File: src/rtl/bist_fail_logger_pkg.sv
// Shared constants and elaboration helpers for the BIST failure logger.
package bist_fail_logger_pkg;

    localparam int unsigned BIST_FAIL_CNT_W = 32;
    localparam int unsigned READ_LATENCY_MIN = 1;
    localparam int unsigned READ_LATENCY_MAX = 4;

    function automatic int unsigned log_entry_w(int unsigned addr_w, int unsigned data_w);
        return addr_w + data_w;
    endfunction

    function automatic bit read_latency_legal(int unsigned lat);
        return (lat >= READ_LATENCY_MIN) && (lat <= READ_LATENCY_MAX);
    endfunction

    function automatic bit log_depth_legal(int unsigned depth);
        return (depth >= 2) && ((depth & (depth - 1)) == 0);
    endfunction

endpackage

File: src/rtl/bist_fail_logger_if.sv
// Snoop, log-drain and status signals of the BIST failure logger.
interface bist_fail_logger_if #(
    parameter int unsigned MEM_ADDR_WIDTH = 10,
    parameter int unsigned MEM_DATA_WIDTH = 32,
    parameter int unsigned LOG_DEPTH      = 8
);
    localparam int unsigned CntW = $clog2(LOG_DEPTH) + 1;

    logic                      log_clear;
    logic [MEM_ADDR_WIDTH-1:0] mem_addr;
    logic                      mem_enable;
    logic                      mem_write;
    logic [MEM_DATA_WIDTH-1:0] exp_data;
    logic [MEM_DATA_WIDTH-1:0] mem_rdata;
    logic                      log_valid;
    logic                      log_ready;
    logic [MEM_ADDR_WIDTH-1:0] log_addr;
    logic [MEM_DATA_WIDTH-1:0] log_syndrome;
    logic [CntW-1:0]           log_count;
    logic [31:0]               fail_total;
    logic [MEM_ADDR_WIDTH-1:0] first_fail_addr;
    logic                      any_fail;
    logic                      overflow;
    logic [MEM_DATA_WIDTH-1:0] fail_bitmap;

    modport master (
        output log_clear, mem_addr, mem_enable, mem_write, exp_data, mem_rdata, log_ready,
        input  log_valid, log_addr, log_syndrome, log_count, fail_total, first_fail_addr,
               any_fail, overflow, fail_bitmap
    );

    modport slave (
        input  log_clear, mem_addr, mem_enable, mem_write, exp_data, mem_rdata, log_ready,
        output log_valid, log_addr, log_syndrome, log_count, fail_total, first_fail_addr,
               any_fail, overflow, fail_bitmap
    );

endinterface

File: src/rtl/bist_fail_logger_fifo.sv
// First-word-fall-through FIFO with sync clear; head data reads as zero while empty.
module bist_fail_logger_fifo #(
    parameter int unsigned WIDTH = 42,
    parameter int unsigned DEPTH = 8,
    localparam int unsigned CntW = $clog2(DEPTH) + 1
) (
    input  logic             clk,
    input  logic             rst_n,
    input  logic             clear_i,
    input  logic             push_i,
    input  logic             pop_i,
    input  logic [WIDTH-1:0] wdata_i,
    output logic [WIDTH-1:0] rdata_o,
    output logic             full_o,
    output logic             empty_o,
    output logic [CntW-1:0]  count_o
);
    localparam int unsigned PtrW = $clog2(DEPTH);

    logic [WIDTH-1:0] mem_q [DEPTH];
    logic [PtrW-1:0]  wptr_q, wptr_d;
    logic [PtrW-1:0]  rptr_q, rptr_d;
    logic [CntW-1:0]  count_q, count_d;
    logic             push_ok, pop_ok;

    assign empty_o = (count_q == '0);
    assign full_o  = (count_q == CntW'(DEPTH));
    assign pop_ok  = pop_i & ~empty_o;
    // A pop in the same cycle frees the slot the push needs.
    assign push_ok = push_i & (~full_o | pop_ok);

    always_comb begin
        wptr_d  = wptr_q;
        rptr_d  = rptr_q;
        count_d = count_q;
        if (clear_i) begin
            wptr_d  = '0;
            rptr_d  = '0;
            count_d = '0;
        end else begin
            if (push_ok) wptr_d = wptr_q + 1'b1;
            if (pop_ok)  rptr_d = rptr_q + 1'b1;
            count_d = count_q + CntW'(push_ok) - CntW'(pop_ok);
        end
    end

    always_ff @(posedge clk or negedge rst_n) begin
        if (!rst_n) begin
            wptr_q  <= '0;
            rptr_q  <= '0;
            count_q <= '0;
        end else begin
            wptr_q  <= wptr_d;
            rptr_q  <= rptr_d;
            count_q <= count_d;
        end
    end

    always_ff @(posedge clk or negedge rst_n) begin
        if (!rst_n) begin
            for (int i = 0; i < int'(DEPTH); i++) mem_q[i] <= '0;
        end else if (push_ok && !clear_i) begin
            mem_q[wptr_q] <= wdata_i;
        end
    end

    assign rdata_o = empty_o ? '0 : mem_q[rptr_q];
    assign count_o = count_q;

endmodule

File: src/rtl/bist_fail_logger.sv
// Aligns expected data with memory read data, logs mismatches into a FIFO and keeps stats.
// Optional column bitmap: define BIST_FAIL_LOG_BITMAP_EN.
module bist_fail_logger
    import bist_fail_logger_pkg::*;
#(
    parameter int unsigned MEM_ADDR_WIDTH = 10,
    parameter int unsigned MEM_DATA_WIDTH = 32,
    parameter int unsigned READ_LATENCY   = 1,
    parameter int unsigned LOG_DEPTH      = 8
) (
    input logic              clk,
    input logic              rst_n,
    bist_fail_logger_if.slave bus
);
    localparam int unsigned EntryW = log_entry_w(MEM_ADDR_WIDTH, MEM_DATA_WIDTH);
    localparam int unsigned CntW   = $clog2(LOG_DEPTH) + 1;
    localparam int unsigned Rl     = READ_LATENCY;

    if (!read_latency_legal(READ_LATENCY)) begin : g_bad_latency
        $error("bist_fail_logger: READ_LATENCY out of range 1..4");
    end
    if (!log_depth_legal(LOG_DEPTH)) begin : g_bad_depth
        $error("bist_fail_logger: LOG_DEPTH must be a power of two >= 2");
    end

    // Latency pipe: stage 0 captures the request, stage Rl-1 lines up with mem_rdata.
    logic [Rl-1:0]             pipe_vld_q, pipe_vld_d;
    logic [MEM_ADDR_WIDTH-1:0] pipe_addr_q [Rl];
    logic [MEM_DATA_WIDTH-1:0] pipe_exp_q  [Rl];

    logic                      rd_req;
    logic [MEM_DATA_WIDTH-1:0] syndrome;
    logic [MEM_ADDR_WIDTH-1:0] cmp_addr;
    logic                      mismatch;
    logic                      pop;
    logic                      drop;

    logic                      fifo_full, fifo_empty;
    logic [EntryW-1:0]         fifo_rdata;
    logic [CntW-1:0]           fifo_count;

    logic [BIST_FAIL_CNT_W-1:0] fail_total_q, fail_total_d;
    logic [MEM_ADDR_WIDTH-1:0]  first_addr_q, first_addr_d;
    logic                       any_fail_q, any_fail_d;
    logic                       overflow_q, overflow_d;

    assign rd_req = bus.mem_enable & ~bus.mem_write;

    always_comb begin
        pipe_vld_d = '0;
        if (!bus.log_clear) begin
            pipe_vld_d[0] = rd_req;
            for (int i = 1; i < int'(Rl); i++) pipe_vld_d[i] = pipe_vld_q[i-1];
        end
    end

    always_ff @(posedge clk or negedge rst_n) begin
        if (!rst_n) begin
            pipe_vld_q <= '0;
            for (int i = 0; i < int'(Rl); i++) begin
                pipe_addr_q[i] <= '0;
                pipe_exp_q[i]  <= '0;
            end
        end else begin
            pipe_vld_q     <= pipe_vld_d;
            pipe_addr_q[0] <= bus.mem_addr;
            pipe_exp_q[0]  <= bus.exp_data;
            for (int i = 1; i < int'(Rl); i++) begin
                pipe_addr_q[i] <= pipe_addr_q[i-1];
                pipe_exp_q[i]  <= pipe_exp_q[i-1];
            end
        end
    end

    assign cmp_addr = pipe_addr_q[Rl-1];
    assign syndrome = bus.mem_rdata ^ pipe_exp_q[Rl-1];
    assign mismatch = pipe_vld_q[Rl-1] & (|syndrome) & ~bus.log_clear;
    assign pop      = ~fifo_empty & bus.log_ready & ~bus.log_clear;
    assign drop     = mismatch & fifo_full & ~pop;

    bist_fail_logger_fifo #(
        .WIDTH (EntryW),
        .DEPTH (LOG_DEPTH)
    ) u_fifo (
        .clk     (clk),
        .rst_n   (rst_n),
        .clear_i (bus.log_clear),
        .push_i  (mismatch),
        .pop_i   (pop),
        .wdata_i ({cmp_addr, syndrome}),
        .rdata_o (fifo_rdata),
        .full_o  (fifo_full),
        .empty_o (fifo_empty),
        .count_o (fifo_count)
    );

    always_comb begin
        fail_total_d = fail_total_q;
        first_addr_d = first_addr_q;
        any_fail_d   = any_fail_q;
        overflow_d   = overflow_q;
        if (bus.log_clear) begin
            fail_total_d = '0;
            first_addr_d = '0;
            any_fail_d   = 1'b0;
            overflow_d   = 1'b0;
        end else if (mismatch) begin
            if (!(&fail_total_q)) fail_total_d = fail_total_q + 1'b1;
            if (!any_fail_q) first_addr_d = cmp_addr;
            any_fail_d = 1'b1;
            if (drop) overflow_d = 1'b1;
        end
    end

    always_ff @(posedge clk or negedge rst_n) begin
        if (!rst_n) begin
            fail_total_q <= '0;
            first_addr_q <= '0;
            any_fail_q   <= 1'b0;
            overflow_q   <= 1'b0;
        end else begin
            fail_total_q <= fail_total_d;
            first_addr_q <= first_addr_d;
            any_fail_q   <= any_fail_d;
            overflow_q   <= overflow_d;
        end
    end

`ifdef BIST_FAIL_LOG_BITMAP_EN
    // Dropped mismatches still mark their failing columns.
    logic [MEM_DATA_WIDTH-1:0] bitmap_q, bitmap_d;

    always_comb begin
        bitmap_d = bitmap_q;
        if (bus.log_clear) bitmap_d = '0;
        else if (mismatch) bitmap_d = bitmap_q | syndrome;
    end

    always_ff @(posedge clk or negedge rst_n) begin
        if (!rst_n) bitmap_q <= '0;
        else        bitmap_q <= bitmap_d;
    end

    assign bus.fail_bitmap = bitmap_q;
`else
    assign bus.fail_bitmap = '0;
`endif

    assign bus.log_valid       = ~fifo_empty;
    assign bus.log_addr        = fifo_rdata[EntryW-1:MEM_DATA_WIDTH];
    assign bus.log_syndrome    = fifo_rdata[MEM_DATA_WIDTH-1:0];
    assign bus.log_count       = fifo_count;
    assign bus.fail_total      = fail_total_q;
    assign bus.first_fail_addr = first_addr_q;
    assign bus.any_fail        = any_fail_q;
    assign bus.overflow        = overflow_q;

endmodule

File: src/flat_wrapper.sv
// flat-port wrapper written by rule: the top's interface ports become plain ports
module bist_fail_logger_flat import bist_fail_logger_pkg::*;
#(
    parameter int unsigned MEM_ADDR_WIDTH = 10,
    parameter int unsigned MEM_DATA_WIDTH = 32,
    parameter int unsigned READ_LATENCY   = 1,
    parameter int unsigned LOG_DEPTH      = 8
)
  (clk, rst_n, bus_log_clear, bus_mem_addr, bus_mem_enable, bus_mem_write, bus_exp_data, bus_mem_rdata, bus_log_ready, bus_log_valid, bus_log_addr, bus_log_syndrome, bus_log_count, bus_fail_total, bus_first_fail_addr, bus_any_fail, bus_overflow, bus_fail_bitmap);
  bist_fail_logger_if #(.MEM_ADDR_WIDTH(MEM_ADDR_WIDTH), .MEM_DATA_WIDTH(MEM_DATA_WIDTH), .LOG_DEPTH(LOG_DEPTH)) bus_i ();
  input logic clk;
  input logic rst_n;
  input wire logic [$bits(bus_i.log_clear)-1:0] bus_log_clear;
  input wire logic [$bits(bus_i.mem_addr)-1:0] bus_mem_addr;
  input wire logic [$bits(bus_i.mem_enable)-1:0] bus_mem_enable;
  input wire logic [$bits(bus_i.mem_write)-1:0] bus_mem_write;
  input wire logic [$bits(bus_i.exp_data)-1:0] bus_exp_data;
  input wire logic [$bits(bus_i.mem_rdata)-1:0] bus_mem_rdata;
  input wire logic [$bits(bus_i.log_ready)-1:0] bus_log_ready;
  output wire logic [$bits(bus_i.log_valid)-1:0] bus_log_valid;
  output wire logic [$bits(bus_i.log_addr)-1:0] bus_log_addr;
  output wire logic [$bits(bus_i.log_syndrome)-1:0] bus_log_syndrome;
  output wire logic [$bits(bus_i.log_count)-1:0] bus_log_count;
  output wire logic [$bits(bus_i.fail_total)-1:0] bus_fail_total;
  output wire logic [$bits(bus_i.first_fail_addr)-1:0] bus_first_fail_addr;
  output wire logic [$bits(bus_i.any_fail)-1:0] bus_any_fail;
  output wire logic [$bits(bus_i.overflow)-1:0] bus_overflow;
  output wire logic [$bits(bus_i.fail_bitmap)-1:0] bus_fail_bitmap;
  assign bus_i.log_clear = bus_log_clear;
  assign bus_i.mem_addr = bus_mem_addr;
  assign bus_i.mem_enable = bus_mem_enable;
  assign bus_i.mem_write = bus_mem_write;
  assign bus_i.exp_data = bus_exp_data;
  assign bus_i.mem_rdata = bus_mem_rdata;
  assign bus_i.log_ready = bus_log_ready;
  assign bus_log_valid = bus_i.log_valid;
  assign bus_log_addr = bus_i.log_addr;
  assign bus_log_syndrome = bus_i.log_syndrome;
  assign bus_log_count = bus_i.log_count;
  assign bus_fail_total = bus_i.fail_total;
  assign bus_first_fail_addr = bus_i.first_fail_addr;
  assign bus_any_fail = bus_i.any_fail;
  assign bus_overflow = bus_i.overflow;
  assign bus_fail_bitmap = bus_i.fail_bitmap;
  bist_fail_logger #(.MEM_ADDR_WIDTH(MEM_ADDR_WIDTH), .MEM_DATA_WIDTH(MEM_DATA_WIDTH), .READ_LATENCY(READ_LATENCY), .LOG_DEPTH(LOG_DEPTH)) u_core (.clk(clk), .rst_n(rst_n), .bus(bus_i));
endmodule
File: config.mk
export PLATFORM = asap7
export DESIGN_NAME = bist_fail_logger_flat
export DESIGN_NICKNAME = d
export VERILOG_FILES = /design/src/rtl/bist_fail_logger_pkg.sv /design/src/rtl/bist_fail_logger_if.sv /design/src/rtl/bist_fail_logger_fifo.sv /design/src/rtl/bist_fail_logger.sv /design/src/flat_wrapper.sv
export SDC_FILE = /design/constraint.sdc
export NUM_CORES = 1
export LEC_CHECK = 0
export BUFFER_PORTS_ARGS = -buffer_cell BUFx2_ASAP7_75t_R
export CAP_MARGIN = 25
export CORE_MARGIN = 0.75
export CORE_UTILIZATION = 50
export CORNER = WC
export DETAILED_ROUTE_END_ITERATION = 10
export GPL_ROUTABILITY_DRIVEN = 0
export HOLD_SLACK_MARGIN = 8.0
export PLACE_DENSITY = 0.7
export SLEW_MARGIN = 10
export SYNTH_ARGS = -nofsm -noshare
export SYNTH_HDL_FRONTEND = slang
export SYNTH_SLANG_ARGS = --single-unit
File: constraint.sdc
# times in ps, capacitances in fF
create_clock -name clk -period 1980 [get_ports clk]
set_input_delay 198 -clock clk [delete_from_list [all_inputs] [get_ports clk]]
set_output_delay 198 -clock clk [all_outputs]
set_load 3 [all_outputs]
File: asap7_excerpts/config.mk
# Some lines of asap7/config.mk
# The design's config.mk overrides what is set with ?=.
export DONT_USE_CELLS          = *x1p*_ASAP7* *xp*_ASAP7*
export DONT_USE_CELLS          += SDF* ICG*
export MIN_ROUTING_LAYER       ?= M2
export MIN_CLK_ROUTING_LAYER   ?= M4
export MAX_ROUTING_LAYER       ?= M7
File: asap7_excerpts/tech.lef
# Some lines of asap7/lef/asap7_tech_1x_201209.lef
LAYER M2
  TYPE ROUTING ;
  DIRECTION HORIZONTAL ;
  WIDTH 0.018 ;
  PITCH 0.045 0.036 ;
END M2
LAYER M3
  TYPE ROUTING ;
  DIRECTION VERTICAL ;
  PITCH 0.036 ;
  WIDTH 0.018 ;
END M3
LAYER M4
  TYPE ROUTING ;
  DIRECTION HORIZONTAL ;
  PITCH 0.048 ;
  WIDTH 0.024 ;
END M4
LAYER M5
  TYPE ROUTING ;
  DIRECTION VERTICAL ;
  PITCH 0.048 ;
  WIDTH 0.024 ;
END M5
LAYER M6
  TYPE ROUTING ;
  DIRECTION HORIZONTAL ;
  PITCH 0.064 ;
  WIDTH 0.032 ;
END M6
LAYER M7
  TYPE ROUTING ;
  DIRECTION VERTICAL ;
  PITCH 0.064 ;
  WIDTH 0.032 ;
  TYPE ROUTING ;
  DIRECTION VERTICAL ;
END M7
# Some lines of asap7/lef/asap7sc7p5t_28_R_1x_220121a.lef
SITE asap7sc7p5t
  CLASS CORE ;
  SIZE 0.054 BY 0.270 ;
END asap7sc7p5t
File: asap7_excerpts/setRC.tcl
# Some lines of asap7/setRC.tcl
# kohm/um and fF/um, for estimates until the routed wires are extracted.
set_layer_rc -layer M2 -resistance 4.62311E-02 -capacitance 1.84542E-01
set_layer_rc -layer M3 -resistance 3.63251E-02 -capacitance 1.53955E-01
set_layer_rc -layer M4 -resistance 2.03083E-02 -capacitance 1.89434E-01
set_layer_rc -layer M5 -resistance 1.93005E-02 -capacitance 1.71593E-01
set_layer_rc -layer M6 -resistance 1.18619E-02 -capacitance 1.76146E-01
set_layer_rc -layer M7 -resistance 1.25311E-02 -capacitance 1.47030E-01
set_wire_rc -signal -resistance 3.23151E-02 -capacitance 1.73323E-01
set_wire_rc -clock -resistance 5.13971E-02 -capacitance 1.44549E-01
File: asap7_excerpts/cells.lib
/* Parts of the Liberty data used for synthesis and timing (excerpt, values as in the source).
   Cells: for some kinds of gate, the type with the most total area after synthesis of the first
   run. It also covers part of the worst setup path after layout of the first run. Some of that
   path's arcs have their delay table, with only the index points near the path's slews and loads.
   Where several tables fit an arc's edges, the slowest sets its delay; tables that set no delay on
   this path are left out. Units and nominal conditions, the same in each file, are given once.
   Everything else is left out. */
/* asap7/lib/NLDM/asap7sc7p5t_AO_RVT_SS_nldm_211120.lib.gz */
library (asap7sc7p5t_AO_RVT_SS_nldm_211120) {
  delay_model : table_lookup;
  capacitive_load_unit (1,ff);
  leakage_power_unit : "1pW";
  time_unit : "1ps";
  voltage_unit : "1V";
  nom_temperature : 100;
  nom_voltage : 0.63;
  operating_conditions (PVT_0P63V_100C) {
    process : 1;
    temperature : 100;
    voltage : 0.63;
  }
  cell (AO21x1_ASAP7_75t_R) {
    area : 0.08748;
    leakage_power () {
      value : 1595.57;
    }
    pin (Y) {
      direction : output;
      function : "(A1 * A2) + (B)";
    }
    pin (A1) {
      direction : input;
      capacitance : 0.514506;
      rise_capacitance : 0.514506;
      fall_capacitance : 0.50706;
    }
    pin (A2) {
      direction : input;
      capacitance : 0.528252;
      rise_capacitance : 0.528014;
      fall_capacitance : 0.528252;
    }
    pin (B) {
      direction : input;
      capacitance : 0.529141;
      rise_capacitance : 0.525341;
      fall_capacitance : 0.529141;
    }
  }
}
/* asap7/lib/NLDM/asap7sc7p5t_INVBUF_RVT_SS_nldm_220122.lib.gz */
library (asap7sc7p5t_INVBUF_RVT_SS_nldm_211120) {
  lu_table_template (delay_template_7x7_x1) {
    variable_1 : input_net_transition;
    variable_2 : total_output_net_capacitance;
  }
  cell (BUFx5_ASAP7_75t_R) {
    area : 0.11664;
    pin (Y) {
      direction : output;
      function : "A";
      timing () {
        related_pin : "A";
        timing_sense : positive_unate;
        timing_type : combinational;
        cell_fall (delay_template_7x7_x1) {
          index_1 ("40, 80");
          index_2 ("23.04, 46.08, 92.16");
          values ( \
            "70.1283, 93.1997, 138.243", \
            "83.3676, 106.416, 151.456" \
          );
        }
      }
    }
    pin (A) {
      direction : input;
      capacitance : 0.587514;
      rise_capacitance : 0.58747;
      fall_capacitance : 0.587514;
    }
  }
}
/* asap7/lib/NLDM/asap7sc7p5t_OA_RVT_SS_nldm_211120.lib.gz */
library (asap7sc7p5t_OA_RVT_SS_nldm_211120) {
  lu_table_template (delay_template_7x7_x1) {
    variable_1 : input_net_transition;
    variable_2 : total_output_net_capacitance;
  }
  cell (OA211x2_ASAP7_75t_R) {
    area : 0.11664;
    leakage_power () {
      value : 2244.72;
    }
    pin (Y) {
      direction : output;
      function : "(A1 * B * C) + (A2 * B * C)";
      timing () {
        related_pin : "C";
        timing_sense : positive_unate;
        timing_type : combinational;
        when : "(A1 * A2 * B)";
        cell_fall (delay_template_7x7_x1) {
          index_1 ("80, 160, 320");
          index_2 ("1.44, 2.88");
          values ( \
            "82.7357, 88.9136", \
            "109.168, 115.834", \
            "146.833, 154.321" \
          );
        }
      }
    }
    pin (A1) {
      direction : input;
      capacitance : 0.452518;
      rise_capacitance : 0.450054;
      fall_capacitance : 0.452518;
    }
    pin (A2) {
      direction : input;
      capacitance : 0.481403;
      rise_capacitance : 0.481403;
      fall_capacitance : 0.480953;
    }
    pin (B) {
      direction : input;
      capacitance : 0.364942;
      rise_capacitance : 0.364942;
      fall_capacitance : 0.359935;
    }
    pin (C) {
      direction : input;
      capacitance : 0.375156;
      rise_capacitance : 0.375156;
      fall_capacitance : 0.368269;
    }
  }
}
/* asap7/lib/NLDM/asap7sc7p5t_SEQ_RVT_SS_nldm_220123.lib */
library (asap7sc7p5t_SEQ_RVT_SS_nldm_220123) {
  lu_table_template (delay_template_7x7) {
    variable_1 : input_net_transition;
    variable_2 : total_output_net_capacitance;
  }
  cell (DFFASRHQNx1_ASAP7_75t_R) {
    area : 0.37908;
    leakage_power () {
      value : 4004.39;
    }
    pin (QN) {
      direction : output;
      function : "IQN";
      timing () {
        related_pin : "CLK";
        timing_sense : non_unate;
        timing_type : rising_edge;
        cell_fall (delay_template_7x7) {
          index_1 ("10, 20, 40");
          index_2 ("1.44, 2.88, 5.76");
          values ( \
            "91.5516, 105.75, 126.286", \
            "95.2297, 109.433, 129.978", \
            "102.134, 116.347, 136.878" \
          );
        }
      }
    }
    pin (CLK) {
      direction : input;
      capacitance : 0.433982;
      rise_capacitance : 0.433982;
      fall_capacitance : 0.433396;
    }
    pin (D) {
      direction : input;
      capacitance : 0.527811;
      rise_capacitance : 0.527811;
      fall_capacitance : 0.521693;
    }
    pin (RESETN) {
      direction : input;
      capacitance : 0.704025;
      rise_capacitance : 0.704025;
      fall_capacitance : 0.701066;
    }
    pin (SETN) {
      direction : input;
      capacitance : 1.02641;
      rise_capacitance : 1.02641;
      fall_capacitance : 1.0259;
    }
    ff (IQN,IQNN) {
      clear : "!SETN";
      clocked_on : "CLK";
      next_state : "!D";
      preset : "!RESETN";
    }
  }
}
/* asap7/lib/NLDM/asap7sc7p5t_SIMPLE_RVT_SS_nldm_211120.lib.gz */
library (asap7sc7p5t_SIMPLE_RVT_SS_nldm_211120) {
  lu_table_template (delay_template_7x7_x1) {
    variable_1 : input_net_transition;
    variable_2 : total_output_net_capacitance;
  }
  cell (AND2x2_ASAP7_75t_R) {
    area : 0.08748;
    leakage_power () {
      value : 2258.46;
    }
    pin (Y) {
      direction : output;
      function : "(A * B)";
    }
    pin (A) {
      direction : input;
      capacitance : 0.447496;
      rise_capacitance : 0.447496;
      fall_capacitance : 0.437154;
    }
    pin (B) {
      direction : input;
      capacitance : 0.490388;
      rise_capacitance : 0.489888;
      fall_capacitance : 0.490388;
    }
  }
  cell (OR3x1_ASAP7_75t_R) {
    area : 0.08748;
    pin (Y) {
      direction : output;
      function : "(A) + (B) + (C)";
      timing () {
        related_pin : "C";
        timing_sense : positive_unate;
        timing_type : combinational;
        cell_fall (delay_template_7x7_x1) {
          index_1 ("20, 40");
          index_2 ("0.72, 1.44");
          values ( \
            "46.2898, 51.8108", \
            "49.9615, 55.4759" \
          );
        }
      }
    }
    pin (A) {
      direction : input;
      capacitance : 0.549179;
      rise_capacitance : 0.549179;
      fall_capacitance : 0.548439;
    }
    pin (B) {
      direction : input;
      capacitance : 0.510903;
      rise_capacitance : 0.504309;
      fall_capacitance : 0.510903;
    }
    pin (C) {
      direction : input;
      capacitance : 0.511424;
      rise_capacitance : 0.50249;
      fall_capacitance : 0.511424;
    }
  }
}
=== Cells and area after synthesis of the first run, for the excerpt's cell types ===
{| class="wikitable"
|+ Instances and area
! cell !! count !! area (µm²)
|-
| DFFASRHQNx1 || 433 || 164.142
|-
| AO21x1 || 251 || 21.957
|-
| OA211x2 || 178 || 20.762
|-
| AND2x2 || 203 || 17.758
|-
| OR3x1 || 103 || 9.010
|-
| other types (30) || 1225 || 101.127
|-
| all cells || 2393 || 334.757
|}

=== Cell delays on the worst setup path of the routed design of the first run ===
Extracted parasitics: loads include the wires, and delays are computed at the effective capacitance, not at the whole load.

* Path type: register to output
* Clock arrival at the launching flip-flop: 142.9 ps

{| class="wikitable"
|+ Arcs
! cell !! timing arc !! edge in and out !! input wire delay (ps) !! input transition (ps) !! fanout !! load (fF) !! arc delay (ps)
|-
| DFFASRHQNx1 || CLK->QN || rise->fall || 0.0 || 22.7 || 2 || 1.92 || 100.9
|-
| BUFx5 || A->Y || fall->fall || 0.1 || 50.7 || 83 || 66.34 || 99.8
|-
| BUFx6f || A->Y || fall->fall || 4.6 || 165.7 || 100 || 82.80 || 100.4
|-
| OA211x2 || C->Y || fall->fall || 66.4 || 257.1 || 1 || 0.62 || 128.0
|-
| OR3x1 || C->Y || fall->fall || 0.0 || 29.1 || 1 || 0.45 || 45.9
|-
| OA211x2 || B->Y || fall->fall || 0.0 || 18.5 || 1 || 0.94 || 54.9
|-
| BUFx2 || A->Y || fall->fall || 0.1 || 25.1 || 1 || 3.42 || 40.7
|}

* Arrival: 785.3 ps
* Data required time: 1782.0 ps
* Slack: 996.7 ps

==> reports/qor.yml, run 1 <==
numPortBuffers: 170
holdCritPathClass: "primary input to flip-flop"
postCtsSetupBuffers: 0
setup_viol: 0
first_global_vias: 21102
wirelength_microns: 7559
grt_use_total_pct: 11.90
clk_pin_slew_worst_paths_ps: 25
period_needed_ps: 983.3
yosys.area.top_type: "DFFASRHQNx1"
syn_area_per_cell_sq_um: 0.1399
hold_buffers: 0
grt_max_degree: 101
num_vias: 23196
hold_viol: 0
p_clk_share_pct: 30.7
multi_input_area_sq_um: 138.3
wl_per_cell_microns: 2.439
critical_path.max_fanout: 100
fillers: 3502
cts_root_buffer: "BUFx8"
fin_nets: 2925
postSynth.asyncResetShare_pct: 100.0
pwr-share-comb_pct: 36.3
area_growth_pct: 10.39
ys_seq_area_share_pct: 49.03
p_int_w: 0.0003199
clockBufferDepth: 3
outcome: "finished, final reports clean"
p_switching_w: 0.0001768
grt_pass1_wl_microns: 11650
dr.pass1.iters: 4
drc_errors: 0
power_leakage_nw: 3904
critPathRequiredTime_ps: 1782
power_density_nw_per_um2: 1354
setup_slack_ps: 996.7
placementRows: 95
cts_buffers: 26
crit_arrival_ps: 785
synthTopCellsByArea: "DFFASRHQNx1 49%, AO21x1 6.6%, OA211x2 6.2%"
r2r-start: "u_core.pipe_exp_q[6]"
cts_tree: "done"
die_w_microns: 27.37
r2r.worst_path.cells: 9
synth.distinct_cells: 35
fin_setup_tns_ps: 0
syn_area_sq_um: 334.8
cap_viol_max_count: 0
cts.sinks: 433
criticalPathCategory: "flip-flop to primary output"
seq_area_sq_um: 164.1
start_kind: "flip-flop"
finalCritPeriodShare_pct: 49.66
synth_flop_cell: "DFFASRHQNx1"
vias_per_cell: 7.485
slew_violations: 0
p_seq_share_pct: 33.0
peakVddDrop_v: 0.0007178
netSwitchingFraction_pct: 35.31
yosys_register_bits: 433
hold_path.startpoint: "bus_exp_data[25]"
ys_warn_count: 1
drive_gt1_share_pct: 28.03
slew_headroom_pct: 5.093
worstMarginPinSlew_ps: 303.7
hold_depth: 1
cts-resized-gates: 0
core-area_sq_um: 663.5
clk_latency_ps: 146
ios: 203
dieArea_sq_um: 749.3
initial_core_util_pct: 50.46
diodes: 0
hpwl_microns: 4606
reg2reg_to: "u_core.u_fifo.mem_q[269]"
dr.first_iter.drc_count: 580
max_freq_ghz: 1.017
ant_nets: 0
place_ws_ps: 1016
rrSetupSlack_ps: 1127
fp.dieH_microns: 27.37
rsz0062_at_grt: "false"
grt-ovfl-total: 0
htree_levels: 1
syn_inst: 2393
synth.top_cell.area_share_pct: 49.03
hold_end: "u_core.pipe_exp_q[25]"
fin_skew_ps: 17.60
cp-end-kind: "primary output"
cell usage in the layout (no fill, tap or decap), types with 4 or more instances in the layout:
cell type and instances:
OAI22x1 6, BUFx3 12, AND4x1 17, OR5x1 6, NOR2x1 85, BUFx2 192
OR3x1 103, AND3x1 69, AO21x1 251, DFFASRHQNx1 433, AO21x2 34, TIEHIx1 433
BUFx10 5, NAND2x1 188, OA211x2 178, OR4x1 28, TIELOx1 32, INVx1 290
OAI21x1 18, BUFx16f 23, AOI21x1 86, XNOR2x2 31, BUFx5 7, OA21x2 83
AND2x2 203, OR2x2 10, BUFx8 8, XNOR2x1 6, INVx2 4
worst max-delay path, stage by stage (launching register included):
cell	delay, ps
DFFASRHQNx1	101
BUFx5	100
BUFx6f	100
OA211x2	128
OR3x1	46
OA211x2	55
BUFx2	41
routing by layer:
metal	GRT usage, %	part of all wire [%]	routed length [microns]
M2	28.92	36	2707
M5	1.631	2.2	164
M4	2.242	11	836
M3	25.26	51	3851
M7	0	0	0
M6	0	0	0
stage by stage:
step	hold WS [ps]	total power (W)	area (sq um)	std cells	util (%)
2_1_floorplan	81.81	0.0003209	355.0	2856	-
3_3_place_gp	84.45	0.0003482	358.4	3050	54.01
3_5_place_dp	85.99	0.0003493	358.4	3050	54.01
4_1_cts	44.90	0.0005014	368.9	3095	55.60
5_1_grt	40.73	0.0005170	369.5	3099	55.70
6_report	50.63	0.0005005	369.5	3099	55.70
worst max-delay path by stage:
stage / start / to
after floorplan: bus_mem_rdata[23] / u_core.u_fifo.count_o[2]
after global placement: bus_mem_rdata[6] / u_core.u_fifo.mem_q[272]
after detailed placement: bus_mem_rdata[6] / u_core.u_fifo.mem_q[269]
after CTS: u_core.u_fifo.rptr_q[0] / bus_log_syndrome[30]
after global routing: u_core.u_fifo.rptr_q[0] / bus_log_syndrome[18]
final: u_core.u_fifo.rptr_q[1] / bus_log_syndrome[7]
cells in the mapped netlist (10+ instances only):
cell type    instances
OR4x1               28
OR3x1              103
AND4x1              17
AND3x1              69
AOI21x1             86
BUFx3               18
INVx1              293
NOR2x1              85
AND2x2             203
AO21x1             251
NAND2x1            188
OR2x2               10
DFFASRHQNx1        433
OAI21x1             18
XNOR2x2             31
BUFx2              223
AO21x2              34
OA21x2              83
OA211x2            178
power by group through the flow:
stage	sequential [W]	clock, W	combinational (W)
6_report	0.000165	0.000154	0.000182
5_1_grt	0.000166	0.000161	0.000190
4_1_cts	0.000165	0.000155	0.000182
3_5_place_dp	0.000168	0	0.000181
3_3_place_gp	0.000168	0	0.000180
2_1_floorplan	0.000166	0	0.000155
final cells by class:
type	instances	share of cell area [%]
clock buffer	41	2.651
clock inverter	4	0.1933
inverter	294	3.496
multi-input combinational	1414	37.42
sequential	433	44.42
tap	238	1.878
tie	465	5.504
timing repair buffer	210	4.443
cells by family after synthesis:
| logic type | after synthesis | share of synthesized area [%] |
|---|---|---|
| other | 2 | 0.02613 |
| AND/OR/NAND/NOR | 716 | 19.09 |
| adder cells (fa/ha/maj) | 1 | 0.06098 |
| XOR/XNOR | 37 | 1.799 |
| flip-flops | 433 | 49.03 |
| AO/OA/AOI/OAI | 660 | 20.36 |
| buffers and inverters | 544 | 9.634 |
state kept, by name (all words and copies together), names as in the netlist:
register / count
u_core.pipe_exp_q: 32
u_core.bus.fail_total: 32
u_core.u_fifo.rptr_q: 3
u_core.u_fifo.mem_q: 336
u_core.bus.overflow: 1
u_core.bus.first_fail_addr: 10
u_core.bus.any_fail: 1
u_core.cmp_addr: 10
u_core.pipe_vld_q: 1
u_core.u_fifo.count_o: 4
u_core.u_fifo.wptr_q: 3
(Power assumes the default switching activity.)
==> inputs of run 2 (changes only) <==
Clock period 1980 ps to 936 ps, I/O delays scaled along.
==> run 2 against run 1 <==
  * Combinational power up 120%
  * Flip-flop and latch count unchanged
  * Hold slack worse by 33 ps
  * Sequential power up 110%
  * First-iteration DRC count up 15%
==> reports/qor.yml, run 2 (synthesis gave the netlist of run 1 again) <==
drive_gt1_share_pct: 31.53
rsz0062_at_grt: "false"
wirelength_microns: 7663
ios: 203
start_kind: "flip-flop"
reg2reg_to: "u_core.u_fifo.count_o[2]"
finalCritPeriodShare_pct: 82.27
num_vias: 23900
diodes: 0
worstMarginPinSlew_ps: 276.4
ant_nets: 0
grt_use_total_pct: 12.04
grt-ovfl-total: 0
r2r-start: "u_core.pipe_exp_q[29]"
place_ws_ps: 166.0
critical_path.max_fanout: 11
vias_per_cell: 7.365
hold_path.startpoint: "bus_log_ready"
top_register: "u_core.u_fifo.mem_q"
dr.pass1.iters: 4
power_density_nw_per_um2: 2845
cp-end-kind: "flip-flop"
placementRows: 95
clockBufferDepth: 3
fin_setup_tns_ps: 0
cts_buffers: 26
die_w_microns: 27.37
rrSetupSlack_ps: 166
hold_viol: 0
crit_arrival_ps: 871
layout_common_cells: "433 x DFFASRHQNx1, 433 x TIEHIx1, 329 x BUFx2, 290 x INVx1, 251 x AO21x1"
fin_nets: 3068
clk_pin_slew_worst_paths_ps: 24
postCtsSetupBuffers: 0
fin_skew_ps: 17.47
grt_max_degree: 111
cts_tree: "done"
outcome: "finished, final reports clean"
dr.first_iter.drc_count: 665
setup_slack_ps: 165.9
power_leakage_nw: 4072
r2r.worst_path.cells: 10
first_global_vias: 21921
htree_levels: 1
initial_core_util_pct: 50.46
clk_latency_ps: 143
holdCritPathClass: "primary input to flip-flop"
period_needed_ps: 770.1
wl_per_cell_microns: 2.361
grt_pass1_wl_microns: 11790
slew_headroom_pct: 13.62
drc_errors: 0
setup_viol: 0
critPathRequiredTime_ps: 1037
dieArea_sq_um: 749.3
cts.sinks: 433
cts_root_buffer: "BUFx8"
criticalPathCategory: "flip-flop to flip-flop"
numPortBuffers: 170
area_growth_pct: 13.89
peakVddDrop_v: 0.001535
hold_depth: 4
fp.dieH_microns: 27.37
hpwl_microns: 4664
core-area_sq_um: 663.5
hold_end: "u_core.u_fifo.count_o[3]"
cap_viol_max_count: 0
largest_register_ffs: 336
max_freq_ghz: 1.299
slew_violations: 0
==> run 2: worst max-delay path, stage by stage (launching register included) <==
cell and delay (ps):
DFFASRHQNx1 97, XNOR2x1 64, OR4x1 81, OR2x2 45, OR5x1 130, AND2x2 69, OR3x1 57, FAx1 42
XNOR2x2 66, XNOR2x2 43, AND2x2 28
==> run 2: worst max-delay path by stage <==
stage / from / cells past startpoint / endpoint
global placement: bus_mem_rdata[6] / 11 / u_core.u_fifo.count_o[2]
floorplan: bus_mem_rdata[23] / 11 / u_core.u_fifo.count_o[2]
finish: u_core.pipe_exp_q[29] / 10 / u_core.u_fifo.count_o[2]
CTS: u_core.pipe_exp_q[29] / 10 / u_core.u_fifo.count_o[2]
global route: u_core.u_fifo.count_o[1] / 5 / bus_log_addr[9]
detailed placement: bus_mem_rdata[6] / 11 / u_core.u_fifo.count_o[2]
==> run 2: area by class of cell <==
cell class	instances	area, sq um
fillers	3492	282.2
flip-flops and latches	433	164.1
multi-input cells	1414	138.3
repair buffers	353	27.51
tie cells	465	20.34
inverters	294	12.92
clock buffers	42	10.59
well taps	238	6.940
clock inverters	6	0.5395
==> run 2: through the flow <==
step | total power, W | hold WS [ps] | area, sq um | util, % | instances
6_report | 0.001085 | 17.62 | 381.3 | 57.46 | 3245
5_1_grt | 0.001118 | 9.673 | 381.3 | 57.46 | 3245
4_1_cts | 0.001079 | 12.63 | 380.0 | 57.28 | 3241
3_5_place_dp | 0.0007357 | 85.57 | 359.0 | 54.11 | 3059
3_3_place_gp | 0.0007331 | 84.17 | 359.0 | 54.11 | 3059
2_1_floorplan | 0.0006746 | 65.35 | 355.0 | - | 2856
==> run 2: repair_timing <==
action / 4_1_cts / 5_1_grt
setup endpoints to repair: 0 / 0
hold buffers: 134 / 0
hold endpoints to repair: 110 / 0
==> run 2: power breakdown <==
part / total [W] / switching [W] / internal [W]
registers: 0.000349 / 0.0000193 / 0.000328
clock network: 0.000340 / 0.000153 / 0.000187
logic: 0.000396 / 0.000206 / 0.000187
==> run 2: metal layers <==
metal	vias up	track usage [%]	wire, microns
M6	0	0	0
M2	13485	29.28	2685
M3	1743	25.51	3895
M4	170	2.329	916
M1	8500	-	-
M7	-	0	0
M5	2	1.647	165
